This design was run with modified .lib files in place of the original ASAP7 PDK's. Gate delays, capacitances and power were changed (see the excerpt below), so these are not the results of the original ASAP7. The PDK's .lef, .gds and wire RC files are unchanged.

File: src/rtl/alu_arb_pkg.sv
// alu_arb_pkg: shared state enum, ALU function codes and latency limits for the ALU arbiter
package alu_arb_pkg;
  typedef enum logic [1:0] {IDLE, ISSUE, WAIT, RESP} state_e;
  localparam logic [2:0] F3_ADD_SUB = 3'b000;
  localparam logic [6:0] F7_BASE = 7'h00;
  localparam logic [6:0] F7_SUB = 7'h20;
  localparam int MAX_LATENCY = 7;
  localparam int CNT_W = $clog2(MAX_LATENCY + 1);
  function automatic logic [1:0] onehot2(input logic idx);
    return idx ? 2'b10 : 2'b01;
  endfunction
endpackage

File: src/rtl/rr_arbiter_2.sv
// rr_arbiter_2: two-way round-robin grant, the pointer requester wins when both are valid
module rr_arbiter_2
  import alu_arb_pkg::*;
(
  input  logic [1:0] valid,
  input  logic       pointer,
  output logic [1:0] grant
);
  assign grant = &valid ? onehot2(pointer) : valid;
endmodule

File: src/rtl/alu_arbiter.sv
// alu_arbiter: shares one fixed-latency ALU between two requesters with round-robin arbitration
module alu_arbiter
  import alu_arb_pkg::*;
#(
  parameter int ALU_LATENCY = 1
) (
  input  logic        clock,
  input  logic        reset,
  input  logic [1:0]  req_valid,
  output logic [1:0]  req_ready,
  input  logic [5:0]  req_funct3,
  input  logic [13:0] req_funct7,
  input  logic [63:0] req_rs1,
  input  logic [63:0] req_rs2,
  output logic [1:0]  rsp_valid,
  input  logic [1:0]  rsp_ready,
  output logic [31:0] rsp_data,
  output logic        alu_enable,
  output logic [2:0]  alu_funct3,
  output logic [6:0]  alu_funct7,
  output logic [31:0] alu_rs1,
  output logic [31:0] alu_rs2,
  input  logic [31:0] alu_result,
  output logic        busy
);
  state_e state_q, state_d;
  logic ptr_q, ptr_d;
  logic owner_q, owner_d;
  logic [CNT_W-1:0] cnt_q, cnt_d;
  logic [2:0] funct3_q, funct3_d;
  logic [6:0] funct7_q, funct7_d;
  logic [31:0] rs1_q, rs1_d;
  logic [31:0] rs2_q, rs2_d;
  logic [31:0] result_q, result_d;
  logic [1:0] grant;

  rr_arbiter_2 u_rr (
    .valid  (req_valid),
    .pointer(ptr_q),
    .grant  (grant)
  );

  // next state: accept a request in IDLE, pulse the ALU, count down its latency, hold the response
  always_comb begin
    state_d = state_q;
    ptr_d = ptr_q;
    owner_d = owner_q;
    cnt_d = cnt_q;
    funct3_d = funct3_q;
    funct7_d = funct7_q;
    rs1_d = rs1_q;
    rs2_d = rs2_q;
    result_d = result_q;
    req_ready = 2'b00;
    alu_enable = 1'b0;
    case (state_q)
      IDLE: begin
        req_ready = reset ? 2'b00 : grant;
        if (|req_ready) begin
          owner_d = req_ready[1];
          ptr_d = ~req_ready[1];
          funct3_d = req_ready[1] ? req_funct3[5:3] : req_funct3[2:0];
          funct7_d = req_ready[1] ? req_funct7[13:7] : req_funct7[6:0];
          rs1_d = req_ready[1] ? req_rs1[63:32] : req_rs1[31:0];
          rs2_d = req_ready[1] ? req_rs2[63:32] : req_rs2[31:0];
          state_d = ISSUE;
        end
      end
      ISSUE: begin
        alu_enable = 1'b1;
        cnt_d = CNT_W'(ALU_LATENCY);
        if (ALU_LATENCY == 0) begin
          result_d = alu_result;
          state_d = RESP;
        end else begin
          state_d = WAIT;
        end
      end
      WAIT: begin
        cnt_d = cnt_q - CNT_W'(1);
        if (cnt_q == CNT_W'(1)) begin
          result_d = alu_result;
          state_d = RESP;
        end
      end
      RESP: state_d = rsp_ready[owner_q] ? IDLE : RESP;
      default: state_d = IDLE;
    endcase
  end

  // state and datapath registers, cleared by synchronous reset
  always_ff @(posedge clock) begin
    if (reset) begin
      state_q <= IDLE;
      ptr_q <= 1'b0;
      owner_q <= 1'b0;
      cnt_q <= '0;
      funct3_q <= '0;
      funct7_q <= '0;
      rs1_q <= '0;
      rs2_q <= '0;
      result_q <= '0;
    end else begin
      state_q <= state_d;
      ptr_q <= ptr_d;
      owner_q <= owner_d;
      cnt_q <= cnt_d;
      funct3_q <= funct3_d;
      funct7_q <= funct7_d;
      rs1_q <= rs1_d;
      rs2_q <= rs2_d;
      result_q <= result_d;
    end
  end

  assign alu_funct3 = funct3_q;
  assign alu_funct7 = funct7_q;
  assign alu_rs1 = rs1_q;
  assign alu_rs2 = rs2_q;
  assign rsp_data = result_q;
  assign rsp_valid = (state_q == RESP) ? onehot2(owner_q) : 2'b00;
  assign busy = state_q != IDLE;
endmodule

File: config.mk
export PLATFORM = asap7
export DESIGN_NAME = alu_arbiter
export DESIGN_NICKNAME = d
export VERILOG_FILES = /design/src/rtl/alu_arb_pkg.sv /design/src/rtl/rr_arbiter_2.sv /design/src/rtl/alu_arbiter.sv
export SDC_FILE = /design/constraint.sdc
export NUM_CORES = 1
export LEC_CHECK = 0
export BC_NLDM_LIB_FILES = /design/modified/asap7sc7p5t_AO_RVT_FF_nldm_211120.lib /design/modified/asap7sc7p5t_INVBUF_RVT_FF_nldm_220122.lib /design/modified/asap7sc7p5t_OA_RVT_FF_nldm_211120.lib /design/modified/asap7sc7p5t_SIMPLE_RVT_FF_nldm_211120.lib /design/modified/asap7sc7p5t_SEQ_RVT_FF_nldm_220123.lib
export BUFFER_PORTS_ARGS = -buffer_cell BUFx4_ASAP7_75t_R
export CORE_ASPECT_RATIO = 1.4
export CORE_MARGIN = 1
export CORE_UTILIZATION = 45
export CORNER = BC
export CTS_CLUSTER_SIZE = 8
export DETAILED_ROUTE_END_ITERATION = 10
export PLACE_DENSITY = 0.87
export SLEW_MARGIN = 20
export SYNTH_ARGS = -nofsm -noshare
export SYNTH_HDL_FRONTEND = slang
export SYNTH_SLANG_ARGS = --single-unit
File: constraint.sdc
# times in ps, capacitances in fF
create_clock -name clock -period 340 [get_ports clock]
set_clock_uncertainty 20 [all_clocks]
set_input_delay 34 -clock clock [delete_from_list [all_inputs] [get_ports clock]]
set_output_delay 34 -clock clock [all_outputs]
set_load 0.5 [all_outputs]
File: asap7_excerpts/config.mk
# Some lines of asap7/config.mk
# The design's config.mk overrides what is set with ?=.
export DONT_USE_CELLS          = *x1p*_ASAP7* *xp*_ASAP7*
export DONT_USE_CELLS          += SDF* ICG*
export MIN_ROUTING_LAYER       ?= M2
export MIN_CLK_ROUTING_LAYER   ?= M4
export MAX_ROUTING_LAYER       ?= M7
File: asap7_excerpts/tech.lef
# Some lines of asap7/lef/asap7_tech_1x_201209.lef
LAYER M2
  TYPE ROUTING ;
  DIRECTION HORIZONTAL ;
  WIDTH 0.018 ;
  PITCH 0.045 0.036 ;
END M2
LAYER M3
  TYPE ROUTING ;
  DIRECTION VERTICAL ;
  PITCH 0.036 ;
  WIDTH 0.018 ;
END M3
LAYER M4
  TYPE ROUTING ;
  DIRECTION HORIZONTAL ;
  PITCH 0.048 ;
  WIDTH 0.024 ;
END M4
LAYER M5
  TYPE ROUTING ;
  DIRECTION VERTICAL ;
  PITCH 0.048 ;
  WIDTH 0.024 ;
END M5
LAYER M6
  TYPE ROUTING ;
  DIRECTION HORIZONTAL ;
  PITCH 0.064 ;
  WIDTH 0.032 ;
END M6
LAYER M7
  TYPE ROUTING ;
  DIRECTION VERTICAL ;
  PITCH 0.064 ;
  WIDTH 0.032 ;
  TYPE ROUTING ;
  DIRECTION VERTICAL ;
END M7
# Some lines of asap7/lef/asap7sc7p5t_28_R_1x_220121a.lef
SITE asap7sc7p5t
  CLASS CORE ;
  SIZE 0.054 BY 0.270 ;
END asap7sc7p5t
File: asap7_excerpts/setRC.tcl
# Some lines of asap7/setRC.tcl
# Resistance in kohm and capacitance in fF, per um of wire. Final timing uses extracted values instead.
set_layer_rc -layer M2 -resistance 4.62311E-02 -capacitance 1.84542E-01
set_layer_rc -layer M3 -resistance 3.63251E-02 -capacitance 1.53955E-01
set_layer_rc -layer M4 -resistance 2.03083E-02 -capacitance 1.89434E-01
set_layer_rc -layer M5 -resistance 1.93005E-02 -capacitance 1.71593E-01
set_layer_rc -layer M6 -resistance 1.18619E-02 -capacitance 1.76146E-01
set_layer_rc -layer M7 -resistance 1.25311E-02 -capacitance 1.47030E-01
set_wire_rc -signal -resistance 3.23151E-02 -capacitance 1.73323E-01
set_wire_rc -clock -resistance 5.13971E-02 -capacitance 1.44549E-01
File: asap7_excerpts/modified/cells.lib
/* modified .lib (not the original values) */
/* Excerpt of the modified library that the flow read. It holds, for a selection of cell families,
   the type with the most total area after synthesis of the first run. It also covers part of the
   worst setup path after synthesis of the first run. Delay tables are given for some arcs of that
   path, cut to the rows and columns near its slews and loads. Of an arc's conditions, only those
   that set its delay on the path are kept. Further tables are examples, with their first few index
   points only. All files have the units and conditions of the first. Everything else is left out.
   */
/* /design/modified/asap7sc7p5t_AO_RVT_FF_nldm_211120.lib (modified) */
library (asap7sc7p5t_AO_RVT_FF_nldm_211120) {
  delay_model : table_lookup;
  capacitive_load_unit (1,ff);
  leakage_power_unit : "1pW";
  time_unit : "1ps";
  voltage_unit : "1V";
  input_threshold_pct_fall : 50;
  input_threshold_pct_rise : 50;
  nom_voltage : 0.77;
  output_threshold_pct_fall : 50;
  output_threshold_pct_rise : 50;
  slew_lower_threshold_pct_fall : 10;
  slew_lower_threshold_pct_rise : 10;
  slew_upper_threshold_pct_fall : 90;
  slew_upper_threshold_pct_rise : 90;
  lu_table_template (delay_template_7x7_x1) {
    variable_1 : input_net_transition;
    variable_2 : total_output_net_capacitance;
  }
  power_lut_template (power_template_7x7_x1) {
    variable_1 : input_transition_time;
    variable_2 : total_output_net_capacitance;
  }
  cell (AOI211x1_ASAP7_75t_R) {
    area : 0.17496;
    leakage_power () {
      value : 29.1504;
    }
    pin (Y) {
      direction : output;
      function : "(!A1 * !B * !C) + (!A2 * !B * !C)";
      timing () {
        related_pin : "A1";
        timing_sense : negative_unate;
        timing_type : combinational;
        cell_rise (delay_template_7x7_x1) {
          index_1 ("5, 10");
          index_2 ("0.72, 1.44, 2.88");
          values ( \
            "13.9586, 17.954, 25.8668", \
            "15.4822, 19.496, 27.4215" \
          );
        }
      }
      internal_power () {
        related_pin : "C";
        when : "(!A1 * !A2 * !B)";
        rise_power (power_template_7x7_x1) {
          index_1 ("5, 10, 20");
          index_2 ("0.72, 1.44");
          values ( \
            "0.305918, 0.311252", \
            "0.299094, 0.302716", \
            "0.297724, 0.299327" \
          );
        }
      }
    }
    pin (A1) {
      direction : input;
      capacitance : 0.943243;
      rise_capacitance : 0.934313;
      fall_capacitance : 0.943243;
    }
    pin (A2) {
      direction : input;
      capacitance : 1.02691;
      rise_capacitance : 1.01062;
      fall_capacitance : 1.02691;
    }
    pin (B) {
      direction : input;
      capacitance : 1.00433;
      rise_capacitance : 0.987525;
      fall_capacitance : 1.00433;
    }
    pin (C) {
      direction : input;
      capacitance : 1.09147;
      rise_capacitance : 1.09147;
      fall_capacitance : 1.08977;
    }
  }
}
/* /design/modified/asap7sc7p5t_INVBUF_RVT_FF_nldm_220122.lib (modified) */
library (asap7sc7p5t_INVBUF_RVT_FF_nldm_211120) {
  lu_table_template (delay_template_7x7_x1) {
    variable_1 : input_net_transition;
    variable_2 : total_output_net_capacitance;
  }
  cell (BUFx12f_ASAP7_75t_R) {
    area : 0.26244;
    pin (Y) {
      direction : output;
      function : "A";
      timing () {
        related_pin : "A";
        timing_sense : positive_unate;
        timing_type : combinational;
        cell_fall (delay_template_7x7_x1) {
          index_1 ("20, 40");
          index_2 ("11.52, 23.04");
          values ( \
            "29.0572, 33.6656", \
            "35.999, 40.76" \
          );
        }
      }
    }
    pin (A) {
      direction : input;
      capacitance : 2.18547;
      rise_capacitance : 2.18547;
      fall_capacitance : 2.1814;
    }
  }
  cell (BUFx2_ASAP7_75t_R) {
    area : 0.0729;
    leakage_power () {
      value : 75.6714;
    }
    pin (Y) {
      direction : output;
      function : "A";
    }
    pin (A) {
      direction : input;
      capacitance : 0.484715;
      rise_capacitance : 0.484715;
      fall_capacitance : 0.484433;
    }
  }
  cell (INVx1_ASAP7_75t_R) {
    area : 0.04374;
    leakage_power () {
      value : 29.3546;
    }
    pin (Y) {
      direction : output;
      function : "!A";
    }
    pin (A) {
      direction : input;
      capacitance : 0.64953;
      rise_capacitance : 0.649494;
      fall_capacitance : 0.64953;
    }
  }
  cell (INVx2_ASAP7_75t_R) {
    area : 0.05832;
    pin (Y) {
      direction : output;
      function : "!A";
      timing () {
        related_pin : "A";
        timing_sense : negative_unate;
        timing_type : combinational;
        cell_fall (delay_template_7x7_x1) {
          index_1 ("10, 20, 40");
          index_2 ("1.44, 2.88, 5.76");
          values ( \
            "5.14179, 7.08424, 10.2641", \
            "6.46561, 9.058, 13.0189", \
            "8.11414, 11.6176, 16.9063" \
          );
        }
      }
    }
    pin (A) {
      direction : input;
      capacitance : 1.25443;
      rise_capacitance : 1.25352;
      fall_capacitance : 1.25443;
    }
  }
}
/* /design/modified/asap7sc7p5t_OA_RVT_FF_nldm_211120.lib (modified) */
library (asap7sc7p5t_OA_RVT_FF_nldm_211120) {
  lu_table_template (delay_template_7x7_x1) {
    variable_1 : input_net_transition;
    variable_2 : total_output_net_capacitance;
  }
  cell (OA211x2_ASAP7_75t_R) {
    area : 0.11664;
    leakage_power () {
      value : 106.574;
    }
    pin (Y) {
      direction : output;
      function : "(A1 * B * C) + (A2 * B * C)";
      timing () {
        related_pin : "B";
        timing_sense : positive_unate;
        timing_type : combinational;
        when : "(A1 * !A2 * C)";
        cell_rise (delay_template_7x7_x1) {
          index_1 ("10, 20");
          index_2 ("1.44, 2.88");
          values ( \
            "27.7262, 31.5183", \
            "30.5445, 34.3373" \
          );
        }
      }
    }
    pin (A1) {
      direction : input;
      capacitance : 0.459991;
      rise_capacitance : 0.456143;
      fall_capacitance : 0.459991;
    }
    pin (A2) {
      direction : input;
      capacitance : 0.484856;
      rise_capacitance : 0.484557;
      fall_capacitance : 0.484856;
    }
    pin (B) {
      direction : input;
      capacitance : 0.371464;
      rise_capacitance : 0.371464;
      fall_capacitance : 0.365747;
    }
    pin (C) {
      direction : input;
      capacitance : 0.380172;
      rise_capacitance : 0.380172;
      fall_capacitance : 0.373271;
    }
  }
}
/* /design/modified/asap7sc7p5t_SIMPLE_RVT_FF_nldm_211120.lib (modified) */
library (asap7sc7p5t_SIMPLE_RVT_FF_nldm_250407) {
  lu_table_template (delay_template_7x7) {
    variable_1 : input_net_transition;
    variable_2 : total_output_net_capacitance;
  }
  power_lut_template (power_template_7x7) {
    variable_1 : input_transition_time;
    variable_2 : total_output_net_capacitance;
  }
  cell (AND4x1_ASAP7_75t_R) {
    area : 0.10206;
    cell_leakage_power : 69.3679;
    leakage_power () {
      value : 69.3679;
    }
    pin (Y) {
      direction : output;
      function : "(A * B * C * D)";
      timing () {
        related_pin : "A";
        timing_sense : positive_unate;
        timing_type : combinational;
        cell_rise (delay_template_7x7) {
          index_1 ("5, 10, 20");
          index_2 ("0.72, 1.44, 2.88");
          values ( \
            "17.5116, 20.166, 24.622", \
            "18.5765, 21.2298, 25.6746", \
            "20.9605, 23.6017, 28.033" \
          );
        }
      }
      internal_power () {
        related_pin : "D";
        rise_power (power_template_7x7) {
          index_1 ("5, 10, 20");
          index_2 ("0.72, 1.44");
          values ( \
            "0.548331, 0.558718", \
            "0.534238, 0.544426", \
            "0.519287, 0.528086" \
          );
        }
      }
    }
    pin (A) {
      direction : input;
      capacitance : 0.854867;
      rise_capacitance : 0.853304;
      fall_capacitance : 0.854867;
    }
    pin (B) {
      direction : input;
      capacitance : 0.798017;
      rise_capacitance : 0.798017;
      fall_capacitance : 0.784311;
    }
    pin (C) {
      direction : input;
      capacitance : 0.795744;
      rise_capacitance : 0.795744;
      fall_capacitance : 0.780822;
    }
    pin (D) {
      direction : input;
      capacitance : 0.819073;
      rise_capacitance : 0.819073;
      fall_capacitance : 0.803202;
    }
  }
  cell (NAND2x1_ASAP7_75t_R) {
    area : 0.08748;
    cell_leakage_power : 48.195;
    leakage_power () {
      value : 48.195;
    }
    pin (Y) {
      direction : output;
      function : "(!A) + (!B)";
      timing () {
        related_pin : "B";
        timing_sense : negative_unate;
        timing_type : combinational;
        cell_rise (delay_template_7x7) {
          index_1 ("10, 20");
          index_2 ("0.72, 1.44");
          values ( \
            "13.5007, 17.1554", \
            "17.3799, 22.2132" \
          );
        }
      }
    }
    pin (A) {
      direction : input;
      capacitance : 1.3703;
      rise_capacitance : 1.3703;
      fall_capacitance : 1.32754;
    }
    pin (B) {
      direction : input;
      capacitance : 1.3723;
      rise_capacitance : 1.37025;
      fall_capacitance : 1.3723;
    }
  }
  cell (NOR2x1_ASAP7_75t_R) {
    area : 0.08748;
    cell_leakage_power : 42.6618;
    leakage_power () {
      value : 42.6618;
    }
    pin (Y) {
      direction : output;
      function : "(!A * !B)";
      timing () {
        related_pin : "A";
        timing_sense : negative_unate;
        timing_type : combinational;
        cell_rise (delay_template_7x7) {
          index_1 ("5, 10, 20");
          index_2 ("0.72, 1.44, 2.88");
          values ( \
            "6.93307, 8.86336, 12.6387", \
            "8.1784, 10.1703, 13.9646", \
            "9.78279, 12.1577, 16.3737" \
          );
        }
      }
    }
    pin (A) {
      direction : input;
      capacitance : 1.41627;
      rise_capacitance : 1.36858;
      fall_capacitance : 1.41627;
    }
    pin (B) {
      direction : input;
      capacitance : 1.43545;
      rise_capacitance : 1.43545;
      fall_capacitance : 1.4329;
    }
  }
  cell (OR3x1_ASAP7_75t_R) {
    area : 0.08748;
    cell_leakage_power : 43.684;
    leakage_power () {
      value : 43.684;
    }
    pin (Y) {
      direction : output;
      function : "(A) + (B) + (C)";
    }
    pin (A) {
      direction : input;
      capacitance : 0.843267;
      rise_capacitance : 0.843267;
      fall_capacitance : 0.841682;
    }
    pin (B) {
      direction : input;
      capacitance : 0.791011;
      rise_capacitance : 0.775883;
      fall_capacitance : 0.791011;
    }
    pin (C) {
      direction : input;
      capacitance : 0.833686;
      rise_capacitance : 0.81678;
      fall_capacitance : 0.833686;
    }
  }
  cell (OR5x1_ASAP7_75t_R) {
    area : 0.11664;
    pin (Y) {
      direction : output;
      function : "(A) + (B) + (C) + (D) + (E)";
      timing () {
        related_pin : "E";
        timing_sense : positive_unate;
        timing_type : combinational;
        cell_fall (delay_template_7x7) {
          index_1 ("5, 10, 20, 40");
          index_2 ("0.72, 1.44, 2.88, 5.76");
          values ( \
            "47.5775, 52.3719, 60.1508, 72.9872", \
            "48.8393, 53.6218, 61.4171, 74.2438", \
            "51.0354, 55.8217, 63.6062, 76.4137", \
            "54.6258, 59.4344, 67.2269, 80.0821" \
          );
        }
      }
    }
    pin (A) {
      direction : input;
      capacitance : 0.731869;
      rise_capacitance : 0.731869;
      fall_capacitance : 0.729412;
    }
    pin (B) {
      direction : input;
      capacitance : 0.673997;
      rise_capacitance : 0.659298;
      fall_capacitance : 0.673997;
    }
    pin (C) {
      direction : input;
      capacitance : 0.671411;
      rise_capacitance : 0.656;
      fall_capacitance : 0.671411;
    }
    pin (D) {
      direction : input;
      capacitance : 0.671935;
      rise_capacitance : 0.655326;
      fall_capacitance : 0.671935;
    }
    pin (E) {
      direction : input;
      capacitance : 0.724527;
      rise_capacitance : 0.706861;
      fall_capacitance : 0.724527;
    }
  }
  cell (XOR2x2_ASAP7_75t_R) {
    area : 0.16038;
    cell_leakage_power : 108.827;
    leakage_power () {
      value : 108.827;
    }
    pin (Y) {
      direction : output;
      function : "(A * !B) + (!A * B)";
      timing () {
        related_pin : "A";
        timing_sense : non_unate;
        timing_type : combinational;
        cell_rise (delay_template_7x7) {
          index_1 ("5, 10, 20");
          index_2 ("1.44, 2.88");
          values ( \
            "23.4709, 26.0977", \
            "24.9618, 27.5928", \
            "27.5547, 30.1879" \
          );
        }
      }
    }
    pin (A) {
      direction : input;
      capacitance : 0.906202;
      rise_capacitance : 0.836034;
      fall_capacitance : 0.906202;
    }
    pin (B) {
      direction : input;
      capacitance : 0.984383;
      rise_capacitance : 0.984383;
      fall_capacitance : 0.978432;
    }
  }
}
/* /design/modified/asap7sc7p5t_SEQ_RVT_FF_nldm_220123.lib (modified) */
library (asap7sc7p5t_SEQ_RVT_FF_nldm_220123) {
  lu_table_template (delay_template_7x7) {
    variable_1 : input_net_transition;
    variable_2 : total_output_net_capacitance;
  }
  power_lut_template (passive_power_template_7x1) {
    variable_1 : input_transition_time;
  }
  cell (DFFHQNx1_ASAP7_75t_R) {
    area : 0.2916;
    leakage_power () {
      value : 158.233;
    }
    pin (QN) {
      direction : output;
      function : "IQN";
      timing () {
        related_pin : "CLK";
        timing_sense : non_unate;
        timing_type : rising_edge;
        cell_rise (delay_template_7x7) {
          index_1 ("5, 10");
          index_2 ("0.72, 1.44");
          values ( \
            "37.8055, 41.5365", \
            "39.5671, 43.2536" \
          );
        }
      }
    }
    pin (CLK) {
      direction : input;
      capacitance : 0.495909;
      rise_capacitance : 0.491577;
      fall_capacitance : 0.495909;
      internal_power () {
        when : "(!D * !QN)";
        fall_power (passive_power_template_7x1) {
          index_1 ("5, 10, 20");
          values ( \
            "1.36498, 1.35397, 1.34416" \
          );
        }
      }
    }
    pin (D) {
      direction : input;
      capacitance : 0.590282;
      rise_capacitance : 0.590282;
      fall_capacitance : 0.588293;
    }
    ff (IQN,IQNN) {
      clocked_on : "CLK";
      next_state : "!D";
    }
  }
}
# results with the modified .lib
### Word-level counts from Yosys, hierarchy flattened

Cells that the tools add are included.

* $add $sub $neg: 1
* order comparisons: 1
* equality and inequality tests: 6
* muxes and demuxes: 18
* bitwise operators: 1
* reductions and logical operators: 8

Operators with widths (count)
* 32-bit two-way mux: 2
* 2-bit two-way mux: 9
* 2-bit one-hot mux with 4 select lines: 1
* 2-bit AND reduction: 4
* 7-bit two-way mux: 1
* 3-bit one-hot mux with 2 select lines: 1
* 2-bit equality test, second input constant: 2
* 2-bit != test, second input constant: 2
* 2-bit nonzero test: 2
* 3-bit by 1-bit equality test with 1-bit output, second input constant: 1
* 1-bit two-way mux: 3
* 3-bit two-way mux: 1
* 3-bit by 1-bit subtractor with 3-bit output, second input constant: 1
* 2-bit by 1-bit equality test with 1-bit output, second input constant: 1
* 2-bit logical NOT: 1
* 1-bit by 2-bit < comparator with 1-bit output, second input constant: 1
* 2-bit OR reduction: 1
* 1-bit inverter: 1

* flip-flop bits (word level): 113
* bits of input ports: 186
* output and inout port bits: 112
* word-level logic and storage cells: 44

### Logic depth before layout (Yosys ltp)

Gate-level depths: netlist of the first run.

* word-level depth: 6
* gate-level depth with buffers: 9

### Modules after synthesis

From an unflattened synthesis of the first run, not the netlist that was laid out.

* cells, all modules: 738
* area, all modules: 88.705 um2

By module, submodules not included
* alu_arbiter: times used 1, cells an instance 735, area each 88.428 um2, sequential area each 32.951 um2
* rr_arbiter_2: times used 1, cells an instance 3, area each 0.277 um2, sequential area each 0.000 um2

### Least setup slack after synthesis of the first run

No wires, ideal clock.

* path kind: reg-to-reg
* start: reg state_q[0]
* end: reg result_q[14], in the netlist rsp_data[14]
* arrival: 258.1 ps
* slack: 44.8 ps
* stages on the path, launching flop included: 9
* path through: DFFHQNx1 -> BUFx6f -> INVx2 -> OR5x1 -> BUFx6f -> BUFx12f -> NAND2x1 -> OA211x2 -> BUFx2

* cells in the longest elaborated chain, start to end: 2

RTL lines
* start: declaration: RTL line alu_arbiter.sv:26 `state_e state_q, state_d;`
* start signal: assignment: RTL line alu_arbiter.sv:104 `state_q <= state_d;`
* 2-bit equality test: RTL line alu_arbiter.sv:56 `case (state_q)`
* 2-bit AND reduction (no line)
* end signal: assignment: RTL line alu_arbiter.sv:112 `result_q <= result_d;`
* end: declaration: RTL line alu_arbiter.sv:34 `logic [31:0] result_q, result_d;`

Every way passes these cells.
A chain may end at the register's enable or synchronous reset.

### Final worst setup path of the first run

* start: reg ptr_q
* end: reg rs2_q[20], in the netlist alu_rs2[20]

* cells in the longest elaborated chain, start to end: 5
* elaborated cells on any way between the ends: 6

RTL lines
* start: declaration: RTL line alu_arbiter.sv:27 `logic ptr_q, ptr_d;`
* start signal: assignment: RTL line alu_arbiter.sv:105 `ptr_q <= ptr_d;`
* 2-bit two-way mux (*): RTL line alu_arb_pkg.sv:10 `return idx ? 2'b10 : 2'b01;`
* 2-bit two-way mux (*): RTL line rr_arbiter_2.sv:9 `assign grant = &valid ? onehot2(pointer) : valid;`
* 2-bit two-way mux (*): RTL line alu_arbiter.sv:58 `req_ready = reset ? 2'b00 : grant;`
* 2-bit OR reduction: RTL line alu_arbiter.sv:59 `if (|req_ready) begin`
* 2-bit AND reduction (no line)
* end signal: assignment: RTL line alu_arbiter.sv:111 `rs2_q <= rs2_d;`
* end: declaration: RTL line alu_arbiter.sv:33 `logic [31:0] rs2_q, rs2_d;`

Mark *: on every way between the ends. The rest lies on a longest branch, timed or not.

### The excerpt's cells in the synthesized netlist of the first run

Instances and area
* DFFHQNx1: count 113, area 32.951 um2
* AOI211x1: count 149, area 26.069 um2
* AND4x1: count 75, area 7.654 um2
* BUFx2: count 77, area 5.613 um2
* INVx1: count 114, area 4.986 um2
* OA211x2: count 34, area 3.966 um2
* NAND2x1: count 34, area 2.974 um2
* BUFx12f: count 2, area 0.525 um2
* NOR2x1: count 6, area 0.525 um2
* OR3x1: count 3, area 0.262 um2
* XOR2x2: count 1, area 0.160 um2
* OR5x1: count 1, area 0.117 um2
* INVx2: count 1, area 0.058 um2
* types not in the excerpt (12): count 47, area 5.030 um2
* all cells: count 657, area 90.892 um2

### Slew, load and delay along the worst setup path after synthesis of the first run

No wires, ideal clock.

* path kind: reg-to-reg
* launch clock arrival: 0.0 ps

Arcs
* DFFHQNx1: arc CLK->QN, edge in and out rise->rise, input transition 0.0 ps, load 1.12 fF, arc delay 38.1 ps
* BUFx6f: arc A->Y, edge in and out rise->rise, input transition 17.1 ps, load 8.49 fF, arc delay 27.5 ps
* INVx2: arc A->Y, edge in and out rise->fall, input transition 18.8 ps, load 2.79 fF, arc delay 8.7 ps
* OR5x1: arc E->Y, edge in and out fall->fall, input transition 10.4 ps, load 1.70 fF, arc delay 55.1 ps
* BUFx6f: arc A->Y, edge in and out fall->fall, input transition 25.5 ps, load 12.97 fF, arc delay 35.4 ps
* BUFx12f: arc A->Y, edge in and out fall->fall, input transition 23.2 ps, load 13.72 fF, arc delay 31.1 ps
* NAND2x1: arc B->Y, edge in and out fall->rise, input transition 17.0 ps, load 0.37 fF, arc delay 14.0 ps
* OA211x2: arc B->Y, edge in and out rise->rise, input transition 19.9 ps, load 0.48 fF, arc delay 28.0 ps
* BUFx2: arc A->Y, edge in and out rise->rise, input transition 9.8 ps, load 0.59 fF, arc delay 20.2 ps

* arrival: 258.1 ps
* required time: 302.9 ps
* slack: 44.8 ps

# results with the modified .lib
==> results.json, run 1 <==
{
  "status": "complete, but fails checks",
  "violations": "setup timing",
  "tightest_slew_ps": 238,
  "wire_per_inst_um": 2.25,
  "min_to": "owner_q$_SDFFE_PP0P_",
  "power_mw": 2.66,
  "path_max_fanout": 74,
  "first_global_vias": 8337,
  "reg2reg_depth": 7,
  "slew_headroom_pct": 25.7,
  "cts_sinks": 113,
  "clockPowerShare_pct": 30.2,
  "p_int_mw": 2.20,
  "setup_viol": 41,
  "port_buffers": 297,
  "min_from": "req_valid[1]",
  "use_m4_pct": 5.69,
  "syn-num-nets": 843,
  "grt_first_pass_wirelength_mm": 4.19,
  "swShare_pct": 17.6,
  "combPwrFrac_pct": 28.1,
  "syn_inst": 657,
  "peakVddDrop_mv": 6.48,
  "synth_area_per_cell_sq_um": 0.138,
  "pwr-share-seq_pct": 41.7,
  "grt_overflow_total": 0,
  "p_per_area_nw_per_um2": 17400,
  "syn_area_sq_um": 90.9,
  "crit_family": "buffers and inverters",
  "globalplace.congestion": 0.562,
  "max_freq_mhz": 2740,
  "fin_ws_ps": -25.5,
  "io-pin-count": 298,
  "start_util_pct": 46.2,
  "rsz0062_at_grt": "true",
  "yosysSeqAreaShare_pct": 36.3,
  "coreArea_sq_um": 197,
  "critPathMaxStageDelay_ps": 52,
  "worstPathCellList": "NAND2x2 -> BUFx12f -> AND4x1 -> AOI211x1 -> BUFx2 -> AOI211x1 -> BUFx2",
  "regToRegEndpoint": "alu_rs2[20]$_SDFFE_PP0P_",
  "grt-busiest-layer": "M3",
  "switchingPower_mw": 0.468,
  "die_w_um": 14.0,
  "critical_path_arrival_ps": 427,
  "vias": 9443,
  "path_clk_slew_ps": 17,
  "syn_to_final_growth_pct": 68.4,
  "n_antenna_cell": 0,
  "fin_crit_sh_pct": 107,
  "pre_cts_slack_ps": 34.5,
  "cts_buffer_depth": 2,
  "rr_startpoint": "ptr_q$_SDFFE_PP0P_",
  "use_m3_pct": 25.2,
  "grt_usage_pct": 12.4,
  "path_buf_inv": 3,
  "hold_path_class": "primary input to flip-flop",
  "cts_setup_buffers": 0,
  "dp_hpwl_mm": 1.67,
  "yosysWarnings": 1,
  "nNetsFinal": 1476,
  "wl_m3_mm": 1.65,
  "holdPathStages": 4,
  "dp.cells": 993,
  "drt-pass1-iter-count": 5,
  "die_y_um": 18.8,
  "most-common-layout-cells": "BUFx2, BUFx4, AOI211x1",
  "wl_m4_um": 358,
  "worst-r2r-setup-slack_ps": -25,
  "synth_seq_cells": 113,
  "postRouteAntennaNets": 0,
  "cellLeakagePower_nw": 80.7,
  "grt_start_max_net_pins": 78,
  "crit_required_ps": 402,
  "crit_path_top_delay_cell": "DFFHQNx1",
  "numCtsBuffers": 17,
  "cts_tree": "built",
  "m2_usage_pct": 22.6,
  "routed_wl_mm": 3.21,
  "final_hold_viol_count": 0,
  "drive_above_1_share_pct": 61.9,
  "drtIter0Drc": 190,
  "final_cells": 1425,
  "slew_viol_final": 0,
  "dieArea_sq_um": 264,
  "final_common_cell": "BUFx2",
  "num_rows": 61,
  "routedLengthm2_um": 908,
  "drc": 0,
  "ys_types": 25,
  "max-cap-violations": 0,
  "clk_latency_ps": 95,
  "cts_root_buf": "BUFx4",
  "post-route-min-period_ps": 365,
  "htreeDepth": 4,
  "crit_type": "flip-flop to flip-flop",
  "endpoint_kind": "flip-flop",
  "via_per_inst": 6.63,
  "cp-start-kind": "flip-flop"
}
## per-layer routing
metal / part of all wire, % / up-vias
M2: 28 / 4820
M1: - / 3565
M5: 9.1 / 0
M7: 0 / -
M3: 51 / 805
M4: 11 / 253
M6: 0 / 0
## repair_timing
item,CTS,global route
hold endpoints to repair,110,49
setup endpoints to repair,0,19
hold buffers,208,192
resized for setup,0,13
## registers in the layout, indices dropped and copies added, names as in the netlist
name        count
alu_rs1        32
alu_rs2        32
rsp_data       32
alu_funct7      7
owner_q         1
alu_funct3      3
ptr_q           1
cnt_q           3
state_q         2
## layout make-up
type,count,area [sq um]
clock buffer,22,3.91
tap,122,3.56
sequential,113,33.0
fill,665,43.5
clock inverter,10,0.729
inverter,116,5.13
timing repair buffer,719,62.7
multi-input combinational,323,44.0
## worst max-delay path by stage
stage / from / end / slack [ps] / depth (start not counted)
global placement: req_valid[1] / alu_rs1[20]$_SDFFE_PP0P_ / 38 / 6
global route: ptr_q$_SDFFE_PP0P_ / alu_rs2[29]$_SDFFE_PP0P_ / -20 / 7
floorplan: state_q[0]$_SDFFE_PP0P_ / rsp_data[14]$_SDFFE_PP0P_ / 45 / 8
detailed placement: req_valid[1] / alu_rs1[31]$_SDFFE_PP0P_ / 34 / 6
CTS: state_q[0]$_SDFFE_PP0P_ / alu_rs2[19]$_SDFFE_PP0P_ / 9 / 8
finish: ptr_q$_SDFFE_PP0P_ / alu_rs2[20]$_SDFFE_PP0P_ / -25 / 7
## cells in the mapped netlist (all sizes together)
master,n,area (sq um)
AO32,1,0.117
AND4,75,7.65
AND2,6,0.525
OR5,1,0.117
XOR2,1,0.160
OA221,1,0.233
OA21,5,0.510
BUF,105,9.03
OR3,3,0.262
OR2,1,0.0875
AOI211,149,26.1
AO21,3,0.262
NAND2,34,2.97
INV,116,5.12
DFFHQN,113,33.0
NAND3,1,0.160
NOR2,6,0.525
OA211,34,3.97
AND3,2,0.175
## metrics by stage
step | utilization, % | area, sq um | hold slack (ps) | TNS, ps
2_1_floorplan | - | 90.9 | 28.8 | 0
3_3_place_gp | 60.4 | 119 | 30.2 | 0
3_5_place_dp | 60.4 | 119 | 30.0 | 0
4_1_cts | 70.5 | 138 | -40.3 | 0
5_1_grt | 77.9 | 153 | 1.18 | -284
6_report | 77.9 | 153 | 3.22 | -628
## power by group through the flow
| stage | Clock, mW | Sequential, mW | Combinational, mW |
|---|---|---|---|
| floorplan | 0 | 1.14 | 0.278 |
| global placement | 0 | 1.14 | 0.527 |
| detailed placement | 0 | 1.14 | 0.530 |
| CTS | 0.803 | 1.11 | 0.626 |
| global route | 0.825 | 1.11 | 0.767 |
| finish | 0.804 | 1.11 | 0.749 |
## tightest hold or removal path, cell delays in order
cell     delay, ps
BUFx4           29
NAND3x2         31
NOR2x1          13
OA21x2          22
## logic make-up after synthesis
kind of cell / share of synthesized area [%]
flops: 36.3
simple gates: 13.7
xor+xnor: 0.176
compound gates: 34.3
buf+inv: 15.6
No activity file was read; power rests on OpenSTA's default activity.
==> run 2, diff against run 1 <==
--- a/config.mk
+++ b/config.mk
@@ -5,15 +5,15 @@
 export SDC_FILE = /design/constraint.sdc
 export NUM_CORES = 1
 export LEC_CHECK = 0
+export ABC_AREA = 1
 export BC_NLDM_LIB_FILES = /design/modified/asap7sc7p5t_AO_RVT_FF_nldm_211120.lib /design/modified/asap7sc7p5t_INVBUF_RVT_FF_nldm_220122.lib /design/modified/asap7sc7p5t_OA_RVT_FF_nldm_211120.lib /design/modified/asap7sc7p5t_SIMPLE_RVT_FF_nldm_211120.lib /design/modified/asap7sc7p5t_SEQ_RVT_FF_nldm_220123.lib
 export BUFFER_PORTS_ARGS = -buffer_cell BUFx4_ASAP7_75t_R
 export CORE_ASPECT_RATIO = 1.4
 export CORE_MARGIN = 1
 export CORE_UTILIZATION = 45
 export CORNER = BC
-export CTS_CLUSTER_SIZE = 8
 export DETAILED_ROUTE_END_ITERATION = 10
-export PLACE_DENSITY = 0.87
+export PLACE_DENSITY = 0.85
 export SLEW_MARGIN = 20
 export SYNTH_ARGS = -nofsm -noshare
 export SYNTH_HDL_FRONTEND = slang
# results with the modified .lib
==> results.json, run 2 <==
{
  "syn_to_final_growth_pct": 69.5,
  "pre_cts_slack_ps": 47.5,
  "num_rows": 67,
  "cts_setup_buffers": 0,
  "coreArea_sq_um": 235,
  "slew_headroom_pct": 26.4,
  "globalplace.congestion": 0.563,
  "critical_path.most_common_cell": "BUFx2",
  "slew_viol_final": 0,
  "max_freq_mhz": 2930,
  "final_hold_viol_count": 0,
  "dp_hpwl_mm": 1.93,
  "syn_area_sq_um": 107,
  "critical_path_arrival_ps": 406,
  "peakVddDrop_mv": 7.04,
  "path_max_fanout": 40,
  "die_w_um": 15.1,
  "crit_family": "buffers and inverters",
  "yosysWarnings": 1,
  "worstPathCellList": "AND2x2 -> INVx3 -> BUFx6f -> AND3x1 -> BUFx2 -> NOR3x1 -> BUFx2 -> NOR2x1 -> BUFx2",
  "crit_path_top_delay_cell": "BUFx6f",
  "synth_commonest_cells": "INVx1, DFFHQNx1, AND3x1, OAI21x1, NOR2x1",
  "first_global_vias": 9936,
  "io-pin-count": 298,
  "synthTopCellsByArea": "DFFHQNx1, OAI21x1, NOR3x1, AND3x1, INVx1",
  "grt_overflow_total": 0,
  "synth_top_area_share_pct": 30.7,
  "port_buffers": 297,
  "routedLengthm2_mm": 1.10,
  "final_common_cell": "BUFx2",
  "cts_buffer_depth": 2,
  "cts_tree": "built",
  "yosysMostFrequentCell": "INVx1",
  "fin_area_sq_um": 182,
  "via_per_inst": 6.27,
  "fin_ws_ps": -1.20,
  "final_cells": 1878,
  "postRouteAntennaNets": 0,
  "setup_viol": 2,
  "path_clk_slew_ps": 20,
  "crit_type": "flip-flop to flip-flop",
  "hold_path_class": "primary input to flip-flop",
  "violations": "setup timing",
  "cp-start-kind": "flip-flop",
  "dp.cells": 1304,
  "n_antenna_cell": 0,
  "drt-pass1-iter-count": 5,
  "p_per_area_nw_per_um2": 22200,
  "syn_inst": 919,
  "wire_per_inst_um": 2.13,
  "ys_types": 23,
  "cts_root_buf": "BUFx4",
  "post-route-min-period_ps": 341,
  "dieArea_sq_um": 305,
  "critPathMaxStageDelay_ps": 58,
  "cts_sinks": 113,
  "die_y_um": 20.3,
  "yosysTopAreaCell": "DFFHQNx1",
  "status": "complete, but fails checks",
  "numCtsBuffers": 17,
  "drive_above_1_share_pct": 53.3,
  "drtIter0Drc": 172,
  "dpl_cell_area_sq_um": 138,
  "grt_start_max_net_pins": 75,
  "path_buf_inv": 5,
  "async_flop_share_pct": 0,
  "drc": 0,
  "grt_first_pass_wirelength_mm": 4.74,
  "tightest_slew_ps": 235,
  "routed_wl_mm": 4.00,
  "fin_crit_sh_pct": 100,
  "clk_latency_ps": 97,
  "wl_m4_um": 440,
  "vias": 11800,
  "nNetsFinal": 1918,
  "max-cap-violations": 0,
  "grt_usage_pct": 12.1,
  "synth_area_per_cell_sq_um": 0.117,
  "yosysSeqAreaShare_pct": 30.7,
  "crit_required_ps": 405,
  "cellLeakagePower_nw": 102,
  "htreeDepth": 4,
  "endpoint_kind": "flip-flop",
  "most-common-layout-cells": "BUFx2, BUFx4, INVx1",
  "synth_ff_type": "DFFHQNx1",
  "start_util_pct": 45.6,
  "top_layer": "M7",
  "wl_m3_mm": 2.14,
  "syn-num-nets": 1105,
  "synth_seq_cells": 113
}
==> run 2: routing by layer <==
layer  up-vias  global-route usage [%]
M2        6018                    21.6
M1        4464                       -
M7           -                       0
M5           4                    6.12
M3        1009                    25.8
M4         278                    5.72
M6           2                       0
==> run 2: tightest hold or removal path, stage by stage <==
cell     delay (ps)
BUFx2            16
BUFx4            27
INVx1             6
AOI21x1           9
NOR3x1            8
BUFx2            22
NOR2x1            7
==> run 2: per-stage QoR <==
step,hold WS (ps),utilization (%),total power [mW],TNS [ps]
after CTS,-43.4,68.7,3.80,0
final,2.26,77.3,4.04,-2.20
after global placement,31.8,58.5,2.85,0
after floorplan,30.2,-,2.41,0
after detailed placement,32.3,58.5,2.86,0
after global routing,-0.0228,77.3,4.10,-3.86
==> run 2: area by class of cell <==
type / instances / area (sq um)
timing repair buffer: 866 / 73.4
multi-input combinational: 506 / 57.2
fill: 791 / 53.4
tap: 134 / 3.91
sequential: 113 / 33.0
clock inverter: 11 / 0.787
inverter: 228 / 10.1
clock buffer: 20 / 3.69
==> run 2: timing repair <==
| action | CTS | global route |
|---|---|---|
| hold endpoints to repair | 113 | 87 |
| gates resized for setup | 0 | 0 |
| hold buffers | 269 | 273 |
| setup endpoints to repair | 0 | 0 |
==> run 2: logic make-up after synthesis <==
logic type / after synthesis / synth area share (%)
buffers and inverters: 300 / 16.0
AOI/OAI and AO/OA: 193 / 21.0
DFF: 113 / 30.7
and+or+nand+nor: 311 / 32.0
xor gates and xnor gates: 2 / 0.299
==> run 2: path summary, 6_finish.rpt <==
check	start	end	slack [ps]	depth (start not counted)
max	ptr_q$_SDFFE_PP0P_	alu_funct3[0]$_SDFFE_PP0P_	-1	9
min	req_rs2[18]	alu_rs2[18]$_SDFFE_PP0P_	2	7
max reg2reg	ptr_q$_SDFFE_PP0P_	alu_funct3[0]$_SDFFE_PP0P_	-1	9
min reg2reg	rsp_data[6]$_SDFFE_PP0P_	rsp_data[6]$_SDFFE_PP0P_	33	3
==> run 2: power breakdown <==
group | internal [mW] | switching [mW]
registers | 1.31 | 0.0475
logic | 1.20 | 0.694
clock network | 0.566 | 0.222
==> run 3, diff against run 2 <==
==> constraint.sdc (replaced) <==
# times in ps, capacitances in fF
create_clock -name clock -period 340 [get_ports clock]
set_clock_uncertainty 20 [all_clocks]
set_input_delay 85 -clock clock [delete_from_list [all_inputs] [get_ports clock]]
set_output_delay 85 -clock clock [all_outputs]
set_load 0.5 [all_outputs]
# results with the modified .lib
==> results.json, run 3 (synthesized netlist as in run 2, its figures left out) <==
{
  "cellLeakagePower_nw": 82.1,
  "grt_overflow_total": 0,
  "drc": 0,
  "nNetsFinal": 1403,
  "syn_to_final_growth_pct": 35.7,
  "tightest_slew_ps": 132,
  "final_core_util_pct": 61.9,
  "path_clk_slew_ps": 17,
  "slew_viol_final": 0,
  "p_per_area_nw_per_um2": 25200,
  "coreArea_sq_um": 235,
  "drt-pass1-iter-count": 4,
  "num_rows": 67,
  "via_per_inst": 6.20,
  "start_util_pct": 45.6,
  "port_buffers": 297,
  "post-route-min-period_ps": 328,
  "most-common-layout-cells": "BUFx4, INVx1, OAI21x1, DFFHQNx1, AND3x1",
  "routed_wl_mm": 2.54,
  "dp.cells": 1326,
  "endpoint_kind": "primary output",
  "drtIter0Drc": 127,
  "cts_tree": "built",
  "globalplace.congestion": 0.570,
  "dp_hpwl_mm": 2.04,
  "cts_buffer_depth": 2,
  "die_w_um": 15.1,
  "vias": 8452,
  "cts_sinks": 113,
  "fillers": 1178,
  "grt_usage_pct": 10.4,
  "io-pin-count": 298,
  "first_global_vias": 8459,
  "critical_path_arrival_ps": 223,
  "status": "complete, no violations",
  "hold_path_class": "primary input to flip-flop",
  "crit_required_ps": 235,
  "htreeDepth": 4,
  "cts_root_buf": "BUFx4",
  "grt_first_pass_wirelength_mm": 4.05,
  "setup_viol": 0,
  "max_freq_mhz": 3050,
  "slew_headroom_pct": 58.6,
  "crit_type": "flip-flop to primary output",
  "path_max_fanout": 4,
  "final_hold_viol_count": 0,
  "max-cap-violations": 0,
  "n_antenna_cell": 0,
  "peakVddDrop_mv": 7.10,
  "rsz0062_at_grt": "false",
  "dieArea_sq_um": 305,
  "wire_per_inst_um": 1.87,
  "fin_crit_sh_pct": 96.5,
  "final_common_cell": "BUFx4",
  "cp-start-kind": "flip-flop",
  "clk_latency_ps": 94,
  "final_cells": 1363,
  "numCtsBuffers": 17,
  "die_y_um": 20.3,
  "drive_above_1_share_pct": 33.9,
  "postRouteAntennaNets": 0,
  "grt_start_max_net_pins": 36
}
-- run 3: cell types whose count changed in the layout (fill, tap and decap cells not counted), sizes merged --
cell / delta
BUF: -510
INV: -5
-- run 3: cell type report --
type | count | area [sq um] | share of cell area [%]
multi-input combinational | 506 | 57.4 | 39.4
timing repair buffer | 351 | 36.7 | 25.2
sequential | 113 | 33.0 | 22.6
inverter | 228 | 10.1 | 6.94
clock buffer | 25 | 4.24 | 2.91
tap | 134 | 3.91 | 2.68
clock inverter | 6 | 0.365 | 0.250
-- run 3: worst max-delay path, stage by stage (launching register included) --
cell      delay (ps)
DFFHQNx2          54
AND2x4            18
AND2x2            15
OA21x2            21
BUFx4f            19
-- run 3: routing by layer --
metal,vias to the layer above,track usage [%],wire length [um]
M5,2,5.13,206
M6,2,0,0
M2,4298,19.3,804
M3,534,21.1,1230
M7,-,0,0
M4,182,5.30,305
M1,3434,-,-
-- run 3: worst paths after layout --
| check | start | endpoint | slack [ps] | cells past startpoint |
|---|---|---|---|---|
| min reg2reg | rsp_data[10]$_SDFFE_PP0P_ | rsp_data[10]$_SDFFE_PP0P_ | 32 | 3 |
| min | req_rs2[41] | alu_rs2[9]$_SDFFE_PP0P_ | 11 | 4 |
| max | state_q[0]$_SDFFE_PP0P_ | req_ready[0] | 12 | 4 |
| max reg2reg | state_q[0]$_SDFFE_PP0P_ | alu_rs1[28]$_SDFFE_PP0P_ | 90 | 7 |
-- run 3: power breakdown --
part           switching [mW]  internal, mW  leakage, nW
Sequential             0.0405          1.31         19.3
Clock                   0.198         0.611         3.55
Combinational           0.605         0.904         59.2
-- run 3: timing repair --
item / CTS / global route
endpoints found under the setup margin: 2 / 2
resized for setup: 2 / 4
hold endpoints to repair: 2 / 0
setup buffers: 4 / 1
pin swaps: 0 / 1
hold buffers: 1 / 0
-- run 3: per-stage QoR --
stage	total power [mW]	setup WS, ps	TNS [ps]	hold WS, ps	instance area (sq um)
floorplan	2.41	54.7	0	30.9	107
global placement	2.86	28.1	0	31.8	140
detailed placement	2.87	26.4	0	32.3	140
CTS	3.68	-1.09	-1.09	7.48	145
global route	3.75	2.41	0	4.45	146
finish	3.67	12.0	0	11.1	146
